### config.mk
export PLATFORM = ihp-sg13g2
export DESIGN_NAME = pwm_ramp_ctrl
export DESIGN_NICKNAME = d
export VERILOG_FILES = /design/src/rtl/pwm_ramp_ctrl.sv
export SDC_FILE = /design/constraint.sdc
export NUM_CORES = 1
export LEC_CHECK = 0
export BUFFER_PORTS_ARGS = -buffer_cell sg13g2_buf_1
export CAP_MARGIN = 40
export CORE_MARGIN = 25
export CORE_UTILIZATION = 62
export CTS_CLUSTER_SIZE = 7
export DETAILED_ROUTE_END_ITERATION = 6
export GPL_TIMING_DRIVEN = 0
export PLACE_DENSITY = 0.95
export SYNTH_ARGS = -nofsm -noshare
export SYNTH_HDL_FRONTEND = slang
export SYNTH_SLANG_ARGS = --single-unit
### constraint.sdc
create_clock -name clk -period 4.3 [get_ports clk]
set_clock_uncertainty 0.05 [all_clocks]
set_input_delay 1.29 -clock clk [delete_from_list [all_inputs] [get_ports clk]]
set_output_delay 1.29 -clock clk [all_outputs]
set_load 0.005 [all_outputs]
### src/rtl/pwm_ramp_ctrl.sv
// pwm_ramp_ctrl
// Soft-start / soft-stop sequencer for an 8-bit pwm generator. Owns the
// pwm duty and period inputs and walks duty toward a commanded target in
// fixed steps. Every change lands on a PWM period boundary. An internal
// period counter runs in lock-step with the pwm counter.
//
// Ports
//   clk, rst       : clock, synchronous active-high reset
//   cfg_valid      : new target offered
//   cfg_ready      : target can be accepted (IDLE/HOLD and no stop)
//   cfg_duty       : target duty
//   cfg_period     : target period (0 treated as 1)
//   cfg_step       : duty change per step (0 treated as 1)
//   cfg_div        : period ticks per step (0 treated as 1)
//   stop           : ramp duty down to 0, then go idle
//   duty, period   : drive pwm.duty / pwm.period
//   period_tick    : last cycle of each PWM period
//   busy           : ramping (RAMP or STOP)
//   done           : one-cycle pulse when a ramp completes
module pwm_ramp_ctrl #(
    parameter logic [7:0] PERIOD_RST = 8'd220
) (
    input  logic       clk,
    input  logic       rst,
    input  logic       cfg_valid,
    output logic       cfg_ready,
    input  logic [7:0] cfg_duty,
    input  logic [7:0] cfg_period,
    input  logic [7:0] cfg_step,
    input  logic [7:0] cfg_div,
    input  logic       stop,
    output logic [7:0] duty,
    output logic [7:0] period,
    output logic       period_tick,
    output logic       busy,
    output logic       done
);

    localparam int DATA_W = 8;
    typedef logic [DATA_W-1:0] word_t;

    typedef enum logic [1:0] {
        S_IDLE,
        S_RAMP,
        S_HOLD,
        S_STOP
    } state_t;

    state_t state, state_n;

    word_t cnt, cnt_n;
    word_t period_eff;
    word_t duty_n, period_n;
    word_t dcnt, dcnt_n, dcnt_dec;
    word_t duty_c, duty_s;
    word_t tgt_period, tgt_duty, step, div;
    logic  done_n;
    logic  accept;
    logic  ld_cfg, ld_stop;

    // Zero means "one" for period, step and divider.
    function automatic word_t nz(input word_t v);
        return (v == '0) ? 8'd1 : v;
    endfunction

    function automatic word_t min_w(input word_t a, input word_t b);
        return (a < b) ? a : b;
    endfunction

    // Upward step, summed one bit wider so it can never wrap past lim.
    function automatic word_t sat_up(input word_t cur, input word_t stp, input word_t lim);
        logic [DATA_W:0] sum;
        sum = {1'b0, cur} + {1'b0, stp};
        return (sum > {1'b0, lim}) ? lim : sum[DATA_W-1:0];
    endfunction

    // Downward step; caller guarantees cur >= lim, so cur - lim cannot underflow.
    function automatic word_t sat_dn(input word_t cur, input word_t stp, input word_t lim);
        return ((cur - lim) > stp) ? (cur - stp) : lim;
    endfunction

    assign busy      = (state == S_RAMP) || (state == S_STOP);
    assign cfg_ready = ((state == S_IDLE) || (state == S_HOLD)) && !stop;
    assign accept    = cfg_valid && cfg_ready;

    always_comb begin
        state_n  = state;
        duty_n   = duty;
        period_n = period;
        dcnt_n   = dcnt;
        done_n   = 1'b0;
        ld_cfg   = 1'b0;
        ld_stop  = 1'b0;
        duty_s   = duty;

        period_eff  = (period == '0) ? 8'd1 : period;
        period_tick = (cnt == period_eff - 8'd1);
        cnt_n       = period_tick ? '0 : cnt + 8'd1;

        // A period shrink clamps duty on every tick, not just on step ticks.
        duty_c   = min_w(duty, tgt_period);
        dcnt_dec = dcnt - 8'd1;

        if (stop && ((state == S_RAMP) || (state == S_HOLD))) begin
            ld_stop = 1'b1;
            dcnt_n  = div;
            state_n = S_STOP;
        end else if (accept) begin
            ld_cfg  = 1'b1;
            dcnt_n  = nz(cfg_div);
            state_n = S_RAMP;
        end else if (period_tick && busy) begin
            period_n = tgt_period;
            duty_n   = duty_c;
            dcnt_n   = dcnt_dec;
            if (dcnt_dec == '0) begin
                dcnt_n = div;
                duty_s = (duty_c < tgt_duty) ? sat_up(duty_c, step, tgt_duty)
                                             : sat_dn(duty_c, step, tgt_duty);
                duty_n = duty_s;
                if (duty_s == tgt_duty) begin
                    done_n  = 1'b1;
                    state_n = (state == S_RAMP) ? S_HOLD : S_IDLE;
                end
            end
        end
    end

    always_ff @(posedge clk) begin
        if (rst) begin
            state  <= S_IDLE;
            cnt    <= '0;
            duty   <= '0;
            period <= PERIOD_RST;
            dcnt   <= 8'd1;
            done   <= 1'b0;
        end else begin
            state  <= state_n;
            cnt    <= cnt_n;
            duty   <= duty_n;
            period <= period_n;
            dcnt   <= dcnt_n;
            done   <= done_n;
        end
    end

    // Target registers are only meaningful once loaded by an accept.
    always_ff @(posedge clk) begin
        if (ld_cfg) begin
            tgt_period <= nz(cfg_period);
            tgt_duty   <= min_w(cfg_duty, nz(cfg_period));
            step       <= nz(cfg_step);
            div        <= nz(cfg_div);
        end else if (ld_stop) begin
            tgt_duty <= '0;
        end
    end

endmodule

==> flow_metrics.env, run 1 <==
export IMPL_fp_dieH_um=182
export IMPL_worst_pin_slew_ns=0.353
export IMPL_postCtsSetupRepairBufs=0
export IMPL_setup_ws_ns=0.289
export IMPL_clkTransAtPathRegs_ns=0.04
export IMPL_p_leak_nw=357
export IMPL_synthCells=835
export IMPL_dpl_cell_count=990
export IMPL_grt_max_degree=17
export IMPL_cp_slowest_cell="a221oi_1"
export IMPL_gr_usage_all_layers=0.103
export IMPL_cp_num_buf_inv=7
export IMPL_holdBufCountCts=0
export IMPL_endpoint_kind="flop"
export IMPL_fillCellCount=772
export IMPL_fmax_mhz=249
export IMPL_crit_fanout=8
export IMPL_die_x_um=182
export IMPL_crit_path_start_kind="flop"
export IMPL_instances_no_fill=1020
export IMPL_synth_area_leader_cell="dfrbpq_1"
export IMPL_metal3_length_mm=10.7
export IMPL_drive_above_1_share=0.0490
export IMPL_dp_hpwl_mm=19.9
export IMPL_synthFlopType="dfrbpq_1"
export IMPL_core_area_um2=16900
export IMPL_crit_arrival_ns=4.17
export IMPL_grt_ovfl_total=0
export IMPL_holdCritPathClass="reg2reg"
export IMPL_cts_resized=0
export IMPL_antenna_found_initial=0
export IMPL_cts_root_buf="buf_4"
export IMPL_ys_warnings_count=1
export IMPL_wl_mm=25.2
export IMPL_drv_fanout=1
export IMPL_crit_top_cell="a221oi_1"
export IMPL_rsz0062_at_grt="no"
export IMPL_route_detailed_drc=0
export IMPL_netlist_cell_type_count=40
export IMPL_slew_violations=0
export IMPL_row_count=34
export IMPL_start_util=0.639
export IMPL_tapCellCount=0
export IMPL_cts_buffers=17
export IMPL_max_cap_viol_count=0
export IMPL_fin_nets=1045
export IMPL_synth_most_common_cell="o21ai_1"
export IMPL_clock_latency_ns=0.34
export IMPL_final_hold_viol_count=0
export IMPL_synth_seq_cells=67
export IMPL_synth_area_per_cell_um2=12.9
export IMPL_ant_nets=0
export IMPL_wl_metal4_mm=2.29
export IMPL_post_place_ws_ns=0.457
export IMPL_r2r_slack_ns=0.29
export IMPL_synth_area_leaders="dfrbpq_1 (30%), o21ai_1 (7.3%), xnor2_1 (6.0%)"
export IMPL_ios=56
export IMPL_grt_pass1_vias=6365
export IMPL_drt_pass1_iterations=5
export IMPL_crit_path_max_incr_delay_ns=0.30
export IMPL_crit_type="reg2reg"
export IMPL_area_growth_syn_to_layout_pct=14.7
export IMPL_clock_sinks=67
export IMPL_numPortBuffers=54
export IMPL_fin_area_um2=12400
export IMPL_holdWs_ns=0.254
export IMPL_netlist_top_cells_count="o21ai_1 (87), nand2_1 (80), nor2_1 (72)"
export IMPL_avgViaCountPerCell=6.51
export IMPL_synth_area_um2=10800
export IMPL_status="finished with violations"
export IMPL_wl_metal2_mm=12.2
export IMPL_min_period_ns=4.01
export IMPL_gp_congestion=0.539
export IMPL_synth_top_area_share=0.304
export IMPL_max_slew_margin=0.859
export IMPL_vias=6640
export IMPL_period_share=0.933
export IMPL_yosysSeqAreaShare=0.304
export IMPL_htreeDepth=4
export IMPL_diodes=0
export IMPL_power_density_nw_per_um2=174
export IMPL_ir_drop_mv=2.62
export IMPL_setup_tns_ns=0
export IMPL_finalSetupViolations=0
export IMPL_cts_tree="done"
export IMPL_place_area_um2=11900
export IMPL_drt_iter0_drc=675
export IMPL_cpLargestDelayFamily="simple AND/OR/NAND/NOR gates"
export IMPL_clock_path_buffers=2
export IMPL_cp_required_ns=4.46
export IMPL_routedWlPerCell_um=24.7
export IMPL_grt_pass1_wl_mm=40.6
export IMPL_dieArea_um2=33100
export IMPL_violations="max-fanout violations"
## power by group
| group | internal (mW) | total (mW) | switching, mW |
|---|---|---|---|
| clock | 0.289 | 0.484 | 0.194 |
| sequential | 0.927 | 0.960 | 0.0329 |
| combinational | 0.269 | 0.707 | 0.437 |
| total | 1.49 | 2.15 | 0.665 |
## stage by stage
step	total power, mW	utilization
after floorplan	1.47	-
after detailed placement	1.65	0.706
after CTS	2.13	0.733
after global routing	2.26	0.733
final	2.15	0.733
after global placement	1.61	0.691
## area by class of cell
cell class / instances / area [um^2] / share of cell area
clock buffer: 17 / 392 / 0.0316
tie: 67 / 486 / 0.0392
timing repair buffer: 89 / 646 / 0.0521
inverter: 54 / 307 / 0.0247
multi-input combinational: 635 / 6500 / 0.524
sequential: 67 / 3280 / 0.265
clock inverter: 13 / 70.8 / 0.00571
buffer: 78 / 715 / 0.0577
## metal layers
layer,vias up,global-route usage,share of wire
Metal1,3247,-,-
Metal2,3005,0.269,0.48
Metal3,386,0.153,0.43
Metal4,2,0.00509,0.091
Metal5,-,0,0.00040
## worst paths after layout
kind / startpoint / to / cells past startpoint
setup / recovery: duty[1]$_SDFFE_PP0P_ / duty[5]$_SDFFE_PP0P_ / 25
setup reg to reg: duty[1]$_SDFFE_PP0P_ / duty[5]$_SDFFE_PP0P_ / 25
hold reg to reg: div[1]$_DFFE_PP_ / div[1]$_DFFE_PP_ / 2
hold / removal: div[1]$_DFFE_PP_ / div[1]$_DFFE_PP_ / 2
## tightest hold or removal path: cells and delay by family (launching register included)
family	cells	cell delay, ns
flip-flops	1	0.18
AO/OA/AOI/OAI	1	0.05
buffers and inverters	1	0.04
## cells in the final DEF, fill, tap and decap left out, types with 14 or more instances in the layout
cell / netlist / layout
nand2b_1: 20 / 20
o21ai_1: 87 / 87
dfrbpq_1: 67 / 67
xnor2_1: 45 / 45
xor2_1: 18 / 18
nand2_1: 80 / 80
tiehi: 1 / 67
nand3_1: 49 / 49
nor4_1: 14 / 14
nor2_1: 72 / 72
a221oi_1: 41 / 41
inv_1: 53 / 66
buf_1: 60 / 149
nor3_1: 41 / 41
mux2_1: 19 / 19
a21oi_1: 48 / 48
buf_8: 4 / 20
## flip-flops by register name, summed over array words and instances (netlist names), 8 cells and up
| register | flops |
|---|---|
| cnt | 8 |
| div | 8 |
| period | 8 |
| tgt_duty | 8 |
| step | 8 |
| dcnt | 8 |
| tgt_period | 8 |
| duty | 8 |
## cell families after synthesis
logic type                count (synthesis)  synth area share
and+or+nand+nor                         348             0.283
AOI/OAI and AO/OA                       204             0.200
buffers and inverters                   132            0.0945
DFF                                      67             0.304
xor gates and xnor gates                 63            0.0846
muxes                                    20            0.0337
other                                     1          0.000672
No activity file was read; power rests on OpenSTA's default activity.
==> run 2: changes to the inputs <==
Settings changed: CORE_ASPECT_RATIO set to 1.75, CORE_UTILIZATION 62 to 63, CTS_BUF_LIST set to sg13g2_buf_4, CTS_CLUSTER_SIZE 7 to 5.
==> run 2 against run 1 <==
- the flow still finishes with violations (max-fanout violations)
- total power down 7.0%
- sequential share of layout area rose by 0.25 points
- flip-flop and latch count unchanged
- die area up 0.41%
- maximum frequency is 2.0% higher
- critical path type unchanged
==> flow_metrics.env, run 2 (synthesis results as in run 1) <==
export IMPL_gp_congestion=0.518
export IMPL_crit_top_cell="a221oi_1"
export IMPL_slew_violations=0
export IMPL_r2r_start="duty[1]$_SDFFE_PP0P_"
export IMPL_status="finished with violations"
export IMPL_ant_nets=0
export IMPL_antenna_found_initial=0
export IMPL_avgViaCountPerCell=6.64
export IMPL_tapCellCount=0
export IMPL_clkTransAtPathRegs_ns=0.05
export IMPL_hp_start="div[2]$_DFFE_PP_"
export IMPL_cts_buffers=17
export IMPL_final_common_cell="buf_1"
export IMPL_crit_fanout=8
export IMPL_cpLargestDelayFamily="compound AO/OA/AOI/OAI gates"
export IMPL_fp_dieH_um=223
export IMPL_crit_path_max_incr_delay_ns=0.29
export IMPL_row_count=45
export IMPL_vias=6784
export IMPL_setup_tns_ns=0
export IMPL_holdPathEnd="div[2]$_DFFE_PP_"
export IMPL_area_growth_syn_to_layout_pct=13.6
export IMPL_routedWlPerCell_um=25.3
export IMPL_worst_pin_slew_ns=0.358
export IMPL_wl_mm=25.8
export IMPL_min_period_ns=3.93
export IMPL_r2r_cells=25
export IMPL_min_path_cells=2
export IMPL_finalSetupViolations=0
export IMPL_cp_slowest_cell="a221oi_1"
export IMPL_drt_pass1_iterations=5
export IMPL_ir_drop_mv=1.78
export IMPL_gr_usage_all_layers=0.107
export IMPL_period_share=0.914
export IMPL_cts_tree="done"
export IMPL_fin_nets=1047
export IMPL_place_area_um2=11900
export IMPL_clock_latency_ns=0.29
export IMPL_cp_num_buf_inv=7
export IMPL_violations="max-fanout violations"
export IMPL_grt_pass1_vias=6016
export IMPL_holdCritPathClass="reg2reg"
export IMPL_fmax_mhz=254
export IMPL_drv_fanout=1
export IMPL_crit_type="reg2reg"
export IMPL_holdBufCountCts=0
export IMPL_cp_required_ns=4.41
export IMPL_clock_path_buffers=2
export IMPL_route_detailed_drc=0
export IMPL_max_cap_viol_count=0
export IMPL_max_slew_margin=0.857
export IMPL_crit_path_start_kind="flop"
export IMPL_crit_arrival_ns=4.04
export IMPL_timing_rr_end="duty[1]$_SDFFE_PP0P_"
export IMPL_crit_start="duty[1]$_SDFFE_PP0P_"
export IMPL_dieArea_um2=33300
export IMPL_final_hold_viol_count=0
export IMPL_start_util=0.646
export IMPL_core_area_um2=16700
export IMPL_drt_iter0_drc=747
export IMPL_rsz0062_at_grt="no"
export IMPL_grt_ovfl_total=0
export IMPL_power_density_nw_per_um2=163
export IMPL_htreeDepth=4
export IMPL_drive_above_1_share=0.0499
export IMPL_final_cell_mix="buf_1 (150), o21ai_1 (87), nand2_1 (80), nor2_1 (72)"
export IMPL_endpoint_kind="flop"
export IMPL_grt_pass1_wl_mm=40.2
export IMPL_clock_sinks=67
export IMPL_grt_max_degree=17
export IMPL_numPortBuffers=54
export IMPL_fin_area_um2=12300
export IMPL_die_x_um=149
export IMPL_p_leak_nw=339
export IMPL_r2r_slack_ns=0.37
export IMPL_diodes=0
export IMPL_cts_root_buf="buf_4"
export IMPL_dp_hpwl_mm=21.1
export IMPL_ios=56
==> run 2: cell types whose count changed in the layout (fill, tap and decap cells not counted) <==
cell / delta
buf_1: +1
buf_8: -15
buf_4: +16
==> run 2: tightest hold or removal path, cell delays in order, from the launching register on <==
cell,delay (ns)
dfrbpq_1,0.18
inv_1,0.03
o21ai_1,0.06
==> run 2: repair_timing <==
action | in CTS | in global routing
setup endpoints to repair | 0 | 5
setup buffers | 0 | 2
hold endpoints to repair | 0 | 0
gates resized for setup | 0 | 0
==> run 2: worst max-delay path by stage <==
| stage | endpoint | slack, ns | cells after the start |
|---|---|---|---|
| CTS | duty[0]$_SDFFE_PP0P_ | 0.24 | 24 |
| global route | duty[0]$_SDFFE_PP0P_ | 0.02 | 25 |
| floorplan | duty[2]$_SDFFE_PP0P_ | 1.28 | 21 |
| global placement | duty[0]$_SDFFE_PP0P_ | 0.66 | 20 |
| detailed placement | duty[0]$_SDFFE_PP0P_ | 0.27 | 24 |
| finish | duty[1]$_SDFFE_PP0P_ | 0.37 | 25 |
==> run 2: metal layers <==
layer   GRT usage  vias up  wire length [um]  part of all wire
Metal5          0        -                64            0.0025
Metal4     0.0182       10              3750              0.15
Metal3      0.133      514              9340              0.36
Metal2      0.294     2995             12700              0.49
Metal1          -     3265                 -                 -
==> run 2: report_power, final <==
part | internal (mW) | switching (mW)
clock network | 0.153 | 0.166
registers | 0.925 | 0.0328
logic | 0.283 | 0.440
==> run 2: layout make-up <==
class                   count  area [um^2]
multi-input cells         635         6500
fillers                   812         4460
flip-flops and latches     67         3280
plain buffers              78          715
repair buffers             91          677
tie cells                  67          486
inverters                  54          307
clock buffers              17          247
clock inverters            13         70.8
==> run 2: per-stage QoR <==
| stage | setup slack (ns) | total power, mW | hold slack, ns | cells | utilization |
|---|---|---|---|---|---|
| 6_report | 0.368 | 2.00 | 0.262 | 1022 | 0.734 |
| 4_1_cts | 0.244 | 1.98 | 0.261 | 1020 | 0.732 |
| 3_5_place_dp | 0.266 | 1.66 | 0.245 | 990 | 0.713 |
| 5_1_grt | 0.0198 | 2.11 | 0.277 | 1022 | 0.734 |
| 3_3_place_gp | 0.660 | 1.62 | 0.240 | 955 | 0.698 |
| 2_1_floorplan | 1.28 | 1.47 | 0.221 | 901 | - |
==> run 3: changes to the inputs <==
Settings changed: CORE_UTILIZATION 63 to 58, PLACE_DENSITY 0.95 to 0.9.
==> run 3 against run 2 <==
- the flow still finishes with violations (max-fanout violations)
- routed wire length down 1.6%
- maximum frequency about the same
- flip-flop and latch count unchanged
- critical path depth up 1
- sequential share of layout area about the same
- combinational power about the same
- register-to-register slack about the same
- global-route usage down 0.86 points
==> flow_metrics.env, run 3 (synthesis results as in run 1) <==
export IMPL_wl_metal4_mm=3.44
export IMPL_post_place_ws_ns=0.368
export IMPL_dieArea_um2=35300
export IMPL_fin_area_um2=12300
export IMPL_wl_metal2_mm=12.6
export IMPL_setup_tns_ns=0
export IMPL_fmax_mhz=254
export IMPL_place_area_um2=11900
export IMPL_instances_no_fill=1023
export IMPL_holdBufCountCts=0
export IMPL_endpoint_kind="flop"
export IMPL_row_count=47
export IMPL_numPortBuffers=54
export IMPL_gr_usage_all_layers=0.0982
export IMPL_avgViaCountPerCell=6.51
export IMPL_ant_nets=0
export IMPL_highest_layer="Metal5"
export IMPL_vias=6662
export IMPL_grt_max_degree=17
export IMPL_drt_pass1_iterations=7
export IMPL_clock_latency_ns=0.30
export IMPL_p_leak_nw=426
export IMPL_multiInputGateArea_um2=6500
export IMPL_regArea_um2=3280
export IMPL_cts_tree="done"
export IMPL_period_share=0.914
export IMPL_ios=56
export IMPL_ir_drop_mv=1.84
export IMPL_cp_required_ns=4.37
export IMPL_fillCellCount=955
export IMPL_grt_ovfl_total=0
export IMPL_grt_pass1_wl_mm=39.5
export IMPL_fin_nets=1048
export IMPL_drv_fanout=1
export IMPL_start_util=0.592
export IMPL_diodes=0
export IMPL_wl_mm=25.4
export IMPL_setup_ws_ns=0.369
export IMPL_max_slew_margin=0.855
export IMPL_antenna_found_initial=0
export IMPL_area_growth_syn_to_layout_pct=13.7
export IMPL_clock_sinks=67
export IMPL_cts_resized=0
export IMPL_crit_type="reg2reg"
export IMPL_dp_hpwl_mm=20.7
export IMPL_power_density_nw_per_um2=163
export IMPL_tapCellCount=0
export IMPL_finalSetupViolations=0
export IMPL_grt_pass1_vias=6002
export IMPL_holdCritPathClass="reg2reg"
export IMPL_gp_congestion=0.518
export IMPL_die_x_um=153
export IMPL_core_area_um2=18200
export IMPL_slew_violations=0
export IMPL_clkTransAtPathRegs_ns=0.04
export IMPL_p_total_mw=2.00
export IMPL_final_common_cell="buf_1"
export IMPL_crit_fanout=8
export IMPL_rsz0062_at_grt="no"
export IMPL_final_cell_mix="buf_1 (150), o21ai_1 (87), nand2_1 (80), nor2_1 (72)"
export IMPL_clock_path_buffers=2
export IMPL_drive_above_1_share=0.0508
export IMPL_final_hold_viol_count=0
export IMPL_postCtsSetupRepairBufs=0
export IMPL_metal3_length_mm=9.32
export IMPL_cts_root_buf="buf_4"
export IMPL_route_detailed_drc=0
export IMPL_cts_buffers=17
export IMPL_min_period_ns=3.93
export IMPL_dpl_cell_count=990
export IMPL_drt_iter0_drc=764
export IMPL_htreeDepth=4
export IMPL_fin_util=0.673
export IMPL_max_cap_viol_count=0
export IMPL_worst_pin_slew_ns=0.364
export IMPL_crit_arrival_ns=4.00
export IMPL_holdWs_ns=0.260
export IMPL_fp_dieH_um=231
export IMPL_routedWlPerCell_um=24.9
export IMPL_status="finished with violations"
export IMPL_violations="max-fanout violations"
export IMPL_crit_path_start_kind="flop"
[run 3: power by group]
group	internal [mW]	switching, mW
Sequential	0.925	0.0321
Combinational	0.284	0.437
Clock	0.153	0.171
Total	1.36	0.641
[run 3: routing by layer]
layer / global-route usage / vias up
Metal5: 0 / -
Metal4: 0.0148 / 7
Metal3: 0.125 / 435
Metal2: 0.272 / 2953
Metal1: - / 3267
[run 3: area by class of cell]
cell class              count  share of cell area
multi-input cells         635               0.529
flip-flops and latches     67               0.267
plain buffers              78              0.0582
repair buffers             92              0.0558
tie cells                  67              0.0396
inverters                  54              0.0250
clock buffers              17              0.0201
clock inverters            13             0.00576
[run 3: worst paths after layout]
kind | from | to | slack (ns) | cells after the start
setup / recovery | duty[1]$_SDFFE_PP0P_ | duty[0]$_SDFFE_PP0P_ | 0.37 | 26
hold / removal | div[4]$_DFFE_PP_ | div[4]$_DFFE_PP_ | 0.26 | 2
setup reg to reg | duty[1]$_SDFFE_PP0P_ | duty[0]$_SDFFE_PP0P_ | 0.37 | 26
hold reg to reg | div[4]$_DFFE_PP_ | div[4]$_DFFE_PP_ | 0.26 | 2
[run 3: worst max-delay path, cell delays in order (launching register included)]
cell and delay [ns]:
dfrbpq_1 0.20, buf_2 0.10, buf_1 0.18, nand2b_1 0.11
a221oi_1 0.17, or4_1 0.14, a22oi_1 0.09, buf_8 0.12
mux2_1 0.15, buf_8 0.08, buf_1 0.17, nand3b_1 0.13
buf_4 0.10, buf_1 0.13, nand4_1 0.08, nand4_1 0.23
a221oi_1 0.19, buf_2 0.12, nor2_2 0.05, xnor2_1 0.12
a21o_1 0.13, a221oi_1 0.21, nor2b_2 0.13, nor3_2 0.14
buf_8 0.11, mux2_1 0.16, nor4_1 0.17
